### src/rtl/sipo_capture_if.sv
// Serial-in / parallel-out capture bus: serial producer side plus held-word consumer side.
// The master modport is the environment; the slave modport is the capture block.
interface sipo_capture_if #(
  parameter int unsigned WIDTH = 8
);
  localparam int unsigned CntW = $clog2(WIDTH);

  logic              din;
  logic              shift_en;
  logic              dout_ready;
  logic [WIDTH-1:0]  dout;
  logic              dout_valid;
  logic [CntW-1:0]   bit_cnt;
  logic              overrun;

  modport master (
    output din,
    output shift_en,
    output dout_ready,
    input  dout,
    input  dout_valid,
    input  bit_cnt,
    input  overrun
  );

  modport slave (
    input  din,
    input  shift_en,
    input  dout_ready,
    output dout,
    output dout_valid,
    output bit_cnt,
    output overrun
  );
endinterface

### src/rtl/sipo_capture.sv
// MSB-first serial word assembler with a one-entry holding register, valid/ready handoff
// and a sticky overrun flag for words completed while the holding register is occupied.
module sipo_capture #(
  parameter int unsigned WIDTH = 8
) (
  input  logic          clk,
  input  logic          Re,
  input  logic          inz,
  sipo_capture_if.slave bus
);
  localparam int unsigned CntW = $clog2(WIDTH);

  typedef enum logic {StEmpty, StFull} hold_e;

  hold_e            state_q, state_d;
  logic [WIDTH-1:0] shift_q, shift_d;
  logic [WIDTH-1:0] dout_q, dout_d;
  logic [CntW-1:0]  cnt_q, cnt_d;
  logic             ovr_q, ovr_d;
  logic [WIDTH-1:0] word;
  logic             complete;
  logic             consume;

  assign word     = {shift_q[WIDTH-2:0], bus.din};
  assign complete = bus.shift_en && (cnt_q == CntW'(WIDTH - 1));
  assign consume  = (state_q == StFull) && bus.dout_ready;

  always_comb begin
    state_d = state_q;
    shift_d = shift_q;
    dout_d  = dout_q;
    cnt_d   = cnt_q;
    ovr_d   = ovr_q;
    if (inz) begin
      state_d = StEmpty;
      shift_d = '0;
      dout_d  = '0;
      cnt_d   = '0;
      ovr_d   = 1'b0;
    end else begin
      if (bus.shift_en) begin
        shift_d = word;
        cnt_d   = complete ? '0 : cnt_q + 1'b1;
      end
      unique case (state_q)
        StEmpty: begin
          if (complete) begin
            dout_d  = word;
            state_d = StFull;
          end
        end
        StFull: begin
          // A completion without a same-cycle consume drops the new word.
          if (complete && consume) begin
            dout_d = word;
          end else if (complete) begin
            ovr_d = 1'b1;
          end else if (consume) begin
            state_d = StEmpty;
          end
        end
        default: state_d = StEmpty;
      endcase
    end
  end

  always_ff @(posedge clk) begin
    if (!Re) begin
      state_q <= StEmpty;
      shift_q <= '0;
      dout_q  <= '0;
      cnt_q   <= '0;
      ovr_q   <= 1'b0;
    end else begin
      state_q <= state_d;
      shift_q <= shift_d;
      dout_q  <= dout_d;
      cnt_q   <= cnt_d;
      ovr_q   <= ovr_d;
    end
  end

  assign bus.dout       = dout_q;
  assign bus.dout_valid = (state_q == StFull);
  assign bus.bit_cnt    = cnt_q;
  assign bus.overrun    = ovr_q;
endmodule

### src/flat_wrapper.sv
// flat-port wrapper written by rule: the top's interface ports become plain ports
module sipo_capture_flat 
#(
  parameter int unsigned WIDTH = 8
)
  (clk, Re, inz, bus_din, bus_shift_en, bus_dout_ready, bus_dout, bus_dout_valid, bus_bit_cnt, bus_overrun);
  sipo_capture_if #(.WIDTH(WIDTH)) bus_i ();
  input  logic clk;
  input  logic Re;
  input  logic inz;
  input wire logic [$bits(bus_i.din)-1:0] bus_din;
  input wire logic [$bits(bus_i.shift_en)-1:0] bus_shift_en;
  input wire logic [$bits(bus_i.dout_ready)-1:0] bus_dout_ready;
  output wire logic [$bits(bus_i.dout)-1:0] bus_dout;
  output wire logic [$bits(bus_i.dout_valid)-1:0] bus_dout_valid;
  output wire logic [$bits(bus_i.bit_cnt)-1:0] bus_bit_cnt;
  output wire logic [$bits(bus_i.overrun)-1:0] bus_overrun;
  assign bus_i.din = bus_din;
  assign bus_i.shift_en = bus_shift_en;
  assign bus_i.dout_ready = bus_dout_ready;
  assign bus_dout = bus_i.dout;
  assign bus_dout_valid = bus_i.dout_valid;
  assign bus_bit_cnt = bus_i.bit_cnt;
  assign bus_overrun = bus_i.overrun;
  sipo_capture #(.WIDTH(WIDTH)) u_core (.clk(clk), .Re(Re), .inz(inz), .bus(bus_i));
endmodule
### config.mk
export PLATFORM = asap7
export DESIGN_NAME = sipo_capture_flat
export DESIGN_NICKNAME = d
export VERILOG_FILES = /design/src/rtl/sipo_capture_if.sv /design/src/rtl/sipo_capture.sv /design/src/flat_wrapper.sv
export SDC_FILE = /design/constraint.sdc
export NUM_CORES = 1
export LEC_CHECK = 0
export BUFFER_PORTS_ARGS = -buffer_cell BUFx2_ASAP7_75t_R
export CORE_MARGIN = 1
export CORE_UTILIZATION = 35
export CORNER = BC
export CTS_CLUSTER_SIZE = 14
export DETAILED_ROUTE_END_ITERATION = 6
export GPL_TIMING_DRIVEN = 1
export PLACE_DENSITY = 0.63
export SLEW_MARGIN = 20
export SYNTH_ARGS = -nofsm -noshare
export SYNTH_HDL_FRONTEND = slang
export SYNTH_SLANG_ARGS = --single-unit
### constraint.sdc
# times in ps, capacitances in fF
create_clock -name clk -period 400 [get_ports clk]
set_input_delay 20 -clock clk [delete_from_list [all_inputs] [get_ports clk]]
set_output_delay 20 -clock clk [all_outputs]
set_load 0.5 [all_outputs]
### asap7_excerpts/config.mk
# Excerpt of asap7/config.mk
# A value set with ?= is a default, which the design's own settings replace.
export DONT_USE_CELLS          = *x1p*_ASAP7* *xp*_ASAP7*
export DONT_USE_CELLS          += SDF* ICG*
export MIN_ROUTING_LAYER       ?= M2
export MIN_CLK_ROUTING_LAYER   ?= M4
export MAX_ROUTING_LAYER       ?= M7
### asap7_excerpts/tech.lef
# Excerpt of asap7/lef/asap7_tech_1x_201209.lef
LAYER M1
  TYPE ROUTING ;
  DIRECTION VERTICAL ;
  PITCH 0.036 ;
  WIDTH 0.018 ;
END M1
LAYER M2
  TYPE ROUTING ;
  DIRECTION HORIZONTAL ;
  WIDTH 0.018 ;
  PITCH 0.045 0.036 ;
END M2
LAYER M3
  TYPE ROUTING ;
  DIRECTION VERTICAL ;
  PITCH 0.036 ;
  WIDTH 0.018 ;
END M3
LAYER M4
  TYPE ROUTING ;
  DIRECTION HORIZONTAL ;
  PITCH 0.048 ;
  WIDTH 0.024 ;
END M4
LAYER M5
  TYPE ROUTING ;
  DIRECTION VERTICAL ;
  PITCH 0.048 ;
  WIDTH 0.024 ;
END M5
LAYER M6
  TYPE ROUTING ;
  DIRECTION HORIZONTAL ;
  PITCH 0.064 ;
  WIDTH 0.032 ;
END M6
LAYER M7
  TYPE ROUTING ;
  DIRECTION VERTICAL ;
  PITCH 0.064 ;
  WIDTH 0.032 ;
  TYPE ROUTING ;
  DIRECTION VERTICAL ;
END M7
# Excerpt of asap7/lef/asap7sc7p5t_28_R_1x_220121a.lef
SITE asap7sc7p5t
  CLASS CORE ;
  SIZE 0.054 BY 0.270 ;
END asap7sc7p5t
### asap7_excerpts/setRC.tcl
# Excerpt of asap7/setRC.tcl
# Resistance in kohm and capacitance in fF, per um of wire. Final timing uses extracted values instead.
set_layer_rc -layer M2 -resistance 4.62311E-02 -capacitance 1.84542E-01
set_layer_rc -layer M3 -resistance 3.63251E-02 -capacitance 1.53955E-01
set_layer_rc -layer M4 -resistance 2.03083E-02 -capacitance 1.89434E-01
set_layer_rc -layer M5 -resistance 1.93005E-02 -capacitance 1.71593E-01
set_layer_rc -layer M6 -resistance 1.18619E-02 -capacitance 1.76146E-01
set_layer_rc -layer M7 -resistance 1.25311E-02 -capacitance 1.47030E-01
set_wire_rc -signal -resistance 3.23151E-02 -capacitance 1.73323E-01
set_wire_rc -clock -resistance 5.13971E-02 -capacitance 1.44549E-01
### asap7_excerpts/cells.lib
/* Parts of the Liberty data used for synthesis and timing (excerpt, values as in the source). It
   holds, for a selection of cell families, the type with the most total area after synthesis of the
   first run. Some cells of the worst setup path after layout of the first run are included. Some of
   that path's arcs have their delay table, in full. Further tables are examples, with their first
   few index points only. All files have the units and conditions of the first. Everything else is
   left out. */
/* asap7/lib/NLDM/asap7sc7p5t_AO_RVT_FF_nldm_211120.lib.gz */
library (asap7sc7p5t_AO_RVT_FF_nldm_211120) {
  delay_model : table_lookup;
  capacitive_load_unit (1,ff);
  leakage_power_unit : "1pW";
  time_unit : "1ps";
  voltage_unit : "1V";
  input_threshold_pct_fall : 50;
  input_threshold_pct_rise : 50;
  nom_temperature : 0;
  nom_voltage : 0.77;
  output_threshold_pct_fall : 50;
  output_threshold_pct_rise : 50;
  slew_lower_threshold_pct_fall : 10;
  slew_lower_threshold_pct_rise : 10;
  slew_upper_threshold_pct_fall : 90;
  slew_upper_threshold_pct_rise : 90;
  operating_conditions (PVT_0P77V_0C) {
    process : 1;
    temperature : 0;
    voltage : 0.77;
  }
  power_lut_template (power_template_7x7_x1) {
    variable_1 : input_transition_time;
    variable_2 : total_output_net_capacitance;
  }
  cell (AOI221x1_ASAP7_75t_R) {
    area : 0.20412;
    leakage_power () {
      value : 61.2019;
    }
    pin (Y) {
      direction : output;
      function : "(!A1 * !B1 * !C) + (!A1 * !B2 * !C) + (!A2 * !B1 * !C) + (!A2 * !B2 * !C)";
      max_capacitance : 46.08;
      internal_power () {
        related_pin : "C";
        when : "(!A1 * !A2 * !B1 * !B2)";
        rise_power (power_template_7x7_x1) {
          index_1 ("5, 10");
          index_2 ("0.72, 1.44");
          values ( \
            "0.271963, 0.275277", \
            "0.265318, 0.268745" \
          );
        }
      }
    }
    pin (A1) {
      direction : input;
      capacitance : 0.975663;
    }
    pin (A2) {
      direction : input;
      capacitance : 0.929709;
    }
    pin (B1) {
      direction : input;
      capacitance : 0.978058;
    }
    pin (B2) {
      direction : input;
      capacitance : 0.937198;
    }
    pin (C) {
      direction : input;
      capacitance : 0.953341;
    }
  }
}
/* asap7/lib/NLDM/asap7sc7p5t_INVBUF_RVT_FF_nldm_220122.lib.gz */
library (asap7sc7p5t_INVBUF_RVT_FF_nldm_211120) {
  cell (INVx1_ASAP7_75t_R) {
    area : 0.04374;
    leakage_power () {
      value : 32.6162;
    }
    pin (Y) {
      direction : output;
      function : "!A";
      max_capacitance : 46.08;
    }
    pin (A) {
      direction : input;
      capacitance : 0.683716;
    }
  }
}
/* asap7/lib/NLDM/asap7sc7p5t_OA_RVT_FF_nldm_211120.lib.gz */
library (asap7sc7p5t_OA_RVT_FF_nldm_211120) {
  cell (OA211x2_ASAP7_75t_R) {
    area : 0.11664;
    leakage_power () {
      value : 109.87;
    }
    pin (Y) {
      direction : output;
      function : "(A1 * B * C) + (A2 * B * C)";
      max_capacitance : 92.16;
    }
    pin (A1) {
      direction : input;
      capacitance : 0.541166;
    }
    pin (A2) {
      direction : input;
      capacitance : 0.570419;
    }
    pin (B) {
      direction : input;
      capacitance : 0.437017;
    }
    pin (C) {
      direction : input;
      capacitance : 0.447261;
    }
  }
}
/* asap7/lib/NLDM/asap7sc7p5t_SIMPLE_RVT_FF_nldm_211120.lib.gz */
library (asap7sc7p5t_SIMPLE_RVT_FF_nldm_250407) {
  lu_table_template (delay_template_7x7) {
    variable_1 : input_net_transition;
    variable_2 : total_output_net_capacitance;
  }
  cell (NOR2x2_ASAP7_75t_R) {
    area : 0.1458;
    pin (Y) {
      direction : output;
      function : "(!A * !B)";
      max_capacitance : 92.16;
      timing () {
        related_pin : "A";
        timing_sense : negative_unate;
        timing_type : combinational;
        cell_fall (delay_template_7x7) {
          index_1 ("5, 10, 20, 40, 80, 160, 320");
          index_2 ("1.44, 2.88, 5.76, 11.52, 23.04, 46.08, 92.16");
          values ( \
            "6.93264, 8.73211, 12.1946, 18.9811, 32.4361, 59.2911, 112.931", \
            "8.44666, 10.2645, 13.7471, 20.5541, 34.041, 60.8854, 114.546", \
            "10.7156, 13.02, 16.8879, 23.7455, 37.2477, 64.1424, 117.774", \
            "13.7775, 16.8085, 21.8272, 29.9906, 43.7167, 70.5953, 124.258", \
            "17.9366, 21.8517, 28.4557, 39.1611, 55.9979, 83.5882, 137.283", \
            "23.6692, 28.6913, 37.2894, 51.4539, 73.5418, 107.884, 163.325", \
            "31.7071, 38.2692, 49.5177, 67.7089, 96.9505, 142.348, 211.687" \
          );
        }
      }
    }
    pin (A) {
      direction : input;
      capacitance : 2.10831;
    }
    pin (B) {
      direction : input;
      capacitance : 2.22658;
    }
  }
  cell (OR5x1_ASAP7_75t_R) {
    area : 0.11664;
    pin (Y) {
      direction : output;
      function : "(A) + (B) + (C) + (D) + (E)";
      max_capacitance : 46.08;
      timing () {
        related_pin : "E";
        timing_sense : positive_unate;
        timing_type : combinational;
        cell_fall (delay_template_7x7) {
          index_1 ("5, 10, 20, 40, 80, 160, 320");
          index_2 ("0.72, 1.44, 2.88, 5.76, 11.52, 23.04, 46.08");
          values ( \
            "31.5083, 34.6834, 39.835, 48.3359, 63.0679, 90.3514, 143.77", \
            "32.3439, 35.5111, 40.6736, 49.1681, 63.9006, 91.1815, 144.6", \
            "33.7983, 36.968, 42.1233, 50.6051, 65.3382, 92.6386, 146.06", \
            "36.176, 39.3605, 44.5211, 53.0345, 67.7755, 95.0875, 148.482", \
            "39.1863, 42.4702, 47.7857, 56.4203, 71.3412, 98.781, 152.188", \
            "43.464, 46.8916, 52.3713, 61.2829, 76.4368, 104.05, 157.606", \
            "50.9656, 54.6716, 60.5459, 69.905, 85.5438, 113.487, 167.243" \
          );
        }
      }
    }
    pin (A) {
      direction : input;
      capacitance : 0.56734;
    }
    pin (B) {
      direction : input;
      capacitance : 0.522478;
    }
    pin (C) {
      direction : input;
      capacitance : 0.520474;
    }
    pin (D) {
      direction : input;
      capacitance : 0.52088;
    }
    pin (E) {
      direction : input;
      capacitance : 0.561649;
    }
  }
}
/* asap7/lib/NLDM/asap7sc7p5t_SEQ_RVT_FF_nldm_220123.lib */
library (asap7sc7p5t_SEQ_RVT_FF_nldm_220123) {
  lu_table_template (delay_template_7x7) {
    variable_1 : input_net_transition;
    variable_2 : total_output_net_capacitance;
  }
  power_lut_template (passive_power_template_7x1) {
    variable_1 : input_transition_time;
  }
  cell (DFFHQNx1_ASAP7_75t_R) {
    area : 0.2916;
    leakage_power () {
      value : 150.698;
    }
    pin (QN) {
      direction : output;
      function : "IQN";
      max_capacitance : 46.08;
      timing () {
        related_pin : "CLK";
        timing_sense : non_unate;
        timing_type : rising_edge;
        cell_rise (delay_template_7x7) {
          index_1 ("5, 10, 20, 40, 80, 160, 320");
          index_2 ("0.72, 1.44, 2.88, 5.76, 11.52, 23.04, 46.08");
          values ( \
            "33.7549, 37.0862, 42.5329, 51.6495, 67.6078, 98.0141, 158.312", \
            "35.3278, 38.6193, 44.0722, 53.2093, 69.1807, 99.5755, 159.863", \
            "37.8917, 41.225, 46.6707, 55.7888, 71.7458, 102.15, 162.447", \
            "41.5975, 44.9369, 50.3807, 59.4977, 75.4545, 105.863, 166.15", \
            "46.4214, 49.7606, 55.2055, 64.3239, 80.2705, 110.691, 170.977", \
            "52.6827, 56.0193, 61.4665, 70.5944, 86.5556, 116.977, 177.287", \
            "60.1412, 63.481, 68.9239, 78.0464, 94.0076, 124.42, 184.711" \
          );
        }
      }
    }
    pin (CLK) {
      direction : input;
      capacitance : 0.52201;
      internal_power () {
        when : "(!D * !QN)";
        fall_power (passive_power_template_7x1) {
          index_1 ("5, 10, 20");
          values ( \
            "0.729938, 0.724046, 0.718802" \
          );
        }
      }
    }
    pin (D) {
      direction : input;
      capacitance : 0.62135;
    }
    ff (IQN,IQNN) {
      clocked_on : "CLK";
      next_state : "!D";
    }
  }
}
The excerpt's cells in the synthesized netlist of the first run:

Cells by type
* DFFHQNx1: number 20, area of all instances 5.832 um^2
* AOI221x1: number 8, area of all instances 1.633 um^2
* OA211x2: number 8, area of all instances 0.933 um^2
* INVx1: number 17, area of all instances 0.744 um^2
* NOR2x2: number 1, area of all instances 0.146 um^2
* OR5x1: number 1, area of all instances 0.117 um^2
* types not in the excerpt (15): number 32, area of all instances 3.120 um^2
* total: number 87, area of all instances 12.524 um^2

Slew, load and delay along the final worst setup path of the first run:

With extracted wires. A load is pins plus wire; the timer also models wire resistance, so a delay can differ from the table's value at that load.

* path kind: register to register
* clock arrival at the launching flip-flop: 33.5 ps

Arcs
* DFFHQNx1: pins CLK to QN, edge in and out rise to rise, input wire delay 0.0 ps, slew at the input 24.4 ps, fanout 5, output load 4.89 fF, arc delay 53.8 ps
* NOR2x2: pins A to Y, edge in and out rise to fall, input wire delay 0.2 ps, slew at the input 38.5 ps, fanout 8, output load 7.84 fF, arc delay 24.1 ps
* OR5x1: pins E to Y, edge in and out fall to fall, input wire delay 0.7 ps, slew at the input 30.7 ps, fanout 8, output load 8.20 fF, arc delay 57.5 ps
* AOI221x1: pins A2 to Y, edge in and out fall to rise, input wire delay 1.5 ps, slew at the input 51.3 ps, fanout 1, output load 0.70 fF, arc delay 16.5 ps

* arrival: 187.9 ps
* data required time: 422.0 ps
* setup slack: 234.2 ps

==> results of run 1 <==
worst paths after layout:
path / end / slack [ps] / cells after the start / from
worst max-delay path: u_core.bus.dout[0] / 234 / 3 / u_core.bus.dout_valid
worst min register to register: u_core.bus.dout[1] / 43 / 1 / u_core.bus.dout[1]
worst max register to register: u_core.bus.dout[0] / 234 / 3 / u_core.bus.dout_valid
worst min-delay path: u_core.bus.dout[0] / 4 / 3 / bus_din
area by class of cell:
class                   count  area [um^2]  share of cell area, %
repair buffers             18         1.31                   8.70
flip-flops and latches     20         5.83                   38.6
inverters                  19        0.860                   5.70
well taps                  42         1.22                   8.12
multi-input cells          45         5.53                   36.6
clock buffers               4        0.335                   2.22
worst register-to-register path, delay by kind of cell (launching register included):
| kind | cells | stage delay (ps) |
|---|---|---|
| compound gates | 1 | 18 |
| simple gates | 2 | 83 |
| flops | 1 | 54 |
routing by layer:
| layer | global-route usage (%) | vias to the layer above | part of all wire [%] |
|---|---|---|---|
| M5 | 1.73 | 0 | 3.6 |
| M1 | - | 336 | - |
| M6 | 0 | 0 | 0 |
| M2 | 9.50 | 407 | 43 |
| M4 | 2.09 | 10 | 7.6 |
| M7 | 0 | - | 0 |
| M3 | 7.07 | 28 | 45 |
cells by family after synthesis:
logic type,after synthesis
AOI/OAI and AO/OA,24
buffers and inverters,22
and+or+nand+nor,21
DFF,20
power breakdown:
part | total, mW | switching, mW | leakage [nW] | internal [mW]
Combinational | 0.00996 | 0.00565 | 4.70 | 0.00430
Clock | 0.0395 | 0.0233 | 0.217 | 0.0162
Sequential | 0.0772 | 0.00107 | 3.29 | 0.0762
flip-flops by register name, indices dropped and copies added (netlist names):
register and cells:
u_core.bus.dout 8, u_core.shift_q 7, u_core.bus.bit_cnt 3, u_core.bus.dout_valid 1
u_core.bus.overrun 1
cells in the mapped netlist:
| cell | number |
|---|---|
| AND3x1 | 1 |
| OR5x1 | 1 |
| OR3x1 | 1 |
| OA31x2 | 1 |
| BUFx3 | 1 |
| OA21x2 | 6 |
| AOI221x1 | 8 |
| NOR2x2 | 1 |
| AND5x1 | 1 |
| BUFx6f | 1 |
| INVx1 | 17 |
| AND2x2 | 1 |
| BUFx2 | 1 |
| NOR2x1 | 5 |
| NOR3x1 | 1 |
| AO21x1 | 1 |
| DFFHQNx1 | 20 |
| OA211x2 | 8 |
| AND4x1 | 1 |
| INVx2 | 2 |
| NAND2x1 | 8 |
==> impl_metrics.tcl, run 1 <==
set metrics [dict create \
    status "finished, final reports clean" \
    syn_inst 87 \
    dr_wl_m3_um 89 \
    finalSetupTns_ps 0 \
    dp.cells 144 \
    dr_wl_m4_um 15 \
    hold_buffers 0 \
    cts_resized 0 \
    grt_overflow 0 \
    worst_pin_slew_ps 70.9 \
    diodes 0 \
    place_ws_ps 239 \
    hpwl_um 159 \
    wirelength_um 197 \
    netlist_area_um2 12.5 \
    final_max_slew_viol_count 0 \
    grt_use_total_pct 4.12 \
    placed_cell_area_um2 14.8 \
    firstDrtPassIters 2 \
    fillers 186 \
    hold_violations 0 \
    root_buffer "BUFx2" \
    fin_cells 148 \
    final_layout_size_suffix_gt1_share_pct 38.7 \
    max_stage_delay_ps 57 \
    grt_pass1_wl_um 340 \
    core-area_um2 33.7 \
    worstSetupPathType "flop to flop" \
    die_h_um 7.98 \
    clkTransAtPathRegs_ps 25 \
    fin_crit_sh_pct 41.5 \
    grt_max_degree 14 \
    clk_path_buf_depth 2 \
    std_cell_rows 21 \
    synth_xor_area_share_pct 0 \
    drt-initial-drc-count 15 \
    finalSetupViolCount 0 \
    rsz0062_at_grt "false" \
    cts_buffers 3 \
    cts_tree "built" \
    critPathLaunchType "flop" \
    synthAdderAreaFrac_pct 0 \
    p_total_mw 0.127 \
    htree_levels 1 \
    final_core_util_pct 44.8 \
    layout_common_cells "21 x BUFx2, 20 x DFFHQNx1, 17 x INVx1" \
    routedWlPerCell_um 1.33 \
    fmax_mhz 6030 \
    synth-simple-area-share_pct 16.3 \
    fin_skew_ps 2.28 \
    yosysTopAreaCell "DFFHQNx1" \
    critPathMaxFanout 8 \
    min_period_ps 166 \
    peakVddDrop_uv 2320 \
    synth_area_leaders "DFFHQNx1 47%, AOI221x1 13%, OA211x2 7.5%" \
    fin_nets 113 \
    whs_ps 3.79 \
    setup_slack_ps 234 \
    synth_seq_cells 20 \
    wirelength_m2_um 84 \
    synth.avg_cell_area_um2 0.144 \
    cts_setup_buffers 0 \
    syn_nets 93 \
    die-width_um 7.98 \
    synth_comb_area_leader "compound AO/OA/AOI/OAI gates" \
    area_delta_synth_final_pct 20.5 \
    synth_compound_area_share_pct 27.8 \
    grt_pass1_vias 764 \
    total_leakage_power_nw 8.21 \
    power_density_nw_per_um2 8390 \
    drt-vias-per-instance 5.28 \
    yosysWarningCount 1 \
    ant_nets 0 \
    final_common_cell "BUFx2" \
    io_buffers 18 \
    io_pins 19 \
    clock_sinks 20 \
    dieArea_um2 63.7 \
    yosysSeqAreaShare_pct 46.6 \
    netlist.area_leader.share_pct 46.6 \
    drc_errors 0 \
    cap_violations 0 \
    cp.arrival_ps 188 \
    path_cells "NOR2x2, OR5x1, AOI221x1" \
    yosysUniqueCellTypes 21 \
    slowest_stage "OR5x1" \
    path_delay_family "simple AND/OR/NAND/NOR gates" \
    final_cell_area_um2 15.1 \
    clk_latency_ps 34 \
    initial_core_util_pct 37.2 \
    slew-limit-headroom_pct 77.8 \
    path_buf_inv 0 \
    place_congestion 0.489 \
    required_ps 422 \
    vias 781 \
    critPathCaptureType "flop" \
    hp-class "input port to flop" \
]
No activity file was read; power rests on OpenSTA's default activity.
==> inputs of run 2 (changes only) <==
==> constraint.sdc (replaced) <==
# times in ps, capacitances in fF
create_clock -name clk -period 160 [get_ports clk]
set_input_delay 8 -clock clk [delete_from_list [all_inputs] [get_ports clk]]
set_output_delay 8 -clock clk [all_outputs]
set_load 0.5 [all_outputs]
==> run 2 against run 1 <==
Worst setup slack worse by 230 ps; clock power up 100%; register-to-register slack worse by 230 ps; global-route usage up 0.23 points.
==> impl_metrics.tcl, run 2 (synthesis gave the netlist of run 1 again) <==
set metrics [dict create \
    io_pins 19 \
    critPathMaxFanout 8 \
    final_max_slew_viol_count 0 \
    fmax_mhz 6470 \
    fin_crit_sh_pct 96.7 \
    min_period_ps 155 \
    firstDrtPassIters 2 \
    critPathCaptureType "flop" \
    htree_levels 1 \
    final_layout_size_suffix_gt1_share_pct 40.4 \
    fin_cells 151 \
    hpwl_um 157 \
    drt-initial-drc-count 5 \
    ant_nets 0 \
    dieArea_um2 63.7 \
    worst_pin_slew_ps 69.9 \
    die-width_um 7.98 \
    cts_setup_buffers 0 \
    peakVddDrop_uv 4630 \
    place_ws_ps 12.0 \
    drc_errors 0 \
    place_congestion 0.484 \
    power_density_nw_per_um2 19600 \
    cp-endpoint "u_core.bus.dout[3]" \
    finalSetupViolCount 0 \
    grt_pass1_vias 786 \
    total_leakage_power_nw 8.44 \
    grt_use_total_pct 4.35 \
    max_stage_delay_ps 56 \
    die_h_um 7.98 \
    fillers 166 \
    grt_pass1_wl_um 358 \
    area_delta_synth_final_pct 22.2 \
    std_cell_rows 21 \
    clkTransAtPathRegs_ps 24 \
    multi_input_area_um2 5.53 \
    slowest_stage "OR5x1" \
    grt_overflow 0 \
    final_common_cell "BUFx2" \
    setup_slack_ps 5.36 \
    worst_r2r_path_depth 3 \
    wirelength_um 207 \
    vias 813 \
    startpoint "u_core.bus.dout_valid" \
    root_buffer "BUFx2" \
    clk_path_buf_depth 2 \
    rsz0062_at_grt "false" \
    drt-vias-per-instance 5.38 \
    cp.arrival_ps 176 \
    clk_latency_ps 34 \
    path_cells "NOR2x2, OR5x1, AOI221x1" \
    cts_buffers 3 \
    clock_sinks 20 \
    finalSetupTns_ps 0 \
    required_ps 182 \
    dp.cells 147 \
    core-area_um2 33.7 \
    diodes 0 \
    status "finished, final reports clean" \
    seq_area_um2 5.83 \
    rr_endpoint "u_core.bus.dout[3]" \
    fin_nets 117 \
    placed_cell_area_um2 15.0 \
    cap_violations 0 \
    hold_violations 0 \
    hp-class "input port to flop" \
    worstSetupPathType "flop to flop" \
    fin_skew_ps 2.89 \
    slew-limit-headroom_pct 78.2 \
    initial_core_util_pct 37.2 \
    r2r_slack_ps 5 \
    routedWlPerCell_um 1.37 \
    io_buffers 18 \
    largest_reg_flops 8 \
    final_cell_area_um2 15.3 \
    layout_common_cells "22 x BUFx2, 20 x DFFHQNx1, 17 x INVx1" \
    critPathLaunchType "flop" \
    grt_max_degree 14 \
    r2r-start "u_core.bus.dout_valid" \
    cts_tree "built" \
]
run 2: cell count changes in the layout (fill, tap and decap cells not counted):
cell	previous run	this run
BUFx3	0	3
BUFx2	21	22
BUFx4f	1	0
run 2: where the power goes:
part	internal (mW)	switching (mW)	leakage [nW]	total [mW]
sequential	0.190	0.00270	3.29	0.193
combinational	0.0118	0.0144	5.02	0.0262
clock	0.0257	0.0550	0.130	0.0807
run 2: layer usage:
| layer | GRT usage (%) | wire length [um] | part of all wire, % | vias to the layer above |
|---|---|---|---|---|
| M7 | 0 | 0 | 0 | - |
| M6 | 0 | 0 | 0 | 0 |
| M5 | 2.26 | 8 | 3.9 | 0 |
| M4 | 1.52 | 13 | 6.3 | 9 |
| M3 | 7.75 | 89 | 43 | 36 |
| M2 | 9.93 | 94 | 45 | 425 |
| M1 | - | - | - | 343 |
run 2: worst max-delay path: cells and delay by family, from the launching register on:
kind / cells / cell delay (ps)
flip-flops: 1 / 54
AO/OA/AOI/OAI: 1 / 17
AND/OR/NAND/NOR: 2 / 70
run 2: worst min path at each step:
stage	from	endpoint	slack, ps	cells past startpoint
4_1_cts	bus_dout_ready	u_core.bus.dout[7]	0.7	3
3_3_place_gp	bus_din	u_core.bus.dout[0]	30	3
2_1_floorplan	bus_din	u_core.bus.dout[0]	15	2
3_5_place_dp	bus_din	u_core.bus.dout[0]	31	3
6_report	bus_dout_ready	u_core.bus.dout[7]	1	3
5_1_grt	bus_dout_ready	u_core.bus.dout[7]	2	3
run 2: layout make-up:
cell class / instances / area share [%]
clock buffer: 3 / 1.43
inverter: 19 / 5.62
multi-input combinational: 45 / 36.1
sequential: 20 / 38.1
tap: 42 / 8.00
timing repair buffer: 22 / 10.8
run 2: repair_timing:
action / in CTS / in global routing
gates resized for setup: 0 / 0
hold buffers: 1 / 0
endpoints found under the hold margin: 2 / 0
endpoints found under the setup margin: 0 / 0
run 2: stage by stage:
stage / util (%) / power, mW / hold slack, ps
floorplan: - / 0.219 / 15.5
global placement: 44.6 / 0.226 / 30.1
detailed placement: 44.6 / 0.227 / 30.7
CTS: 45.5 / 0.302 / 0.691
global route: 45.5 / 0.309 / 1.65
finish: 45.5 / 0.300 / 1.49
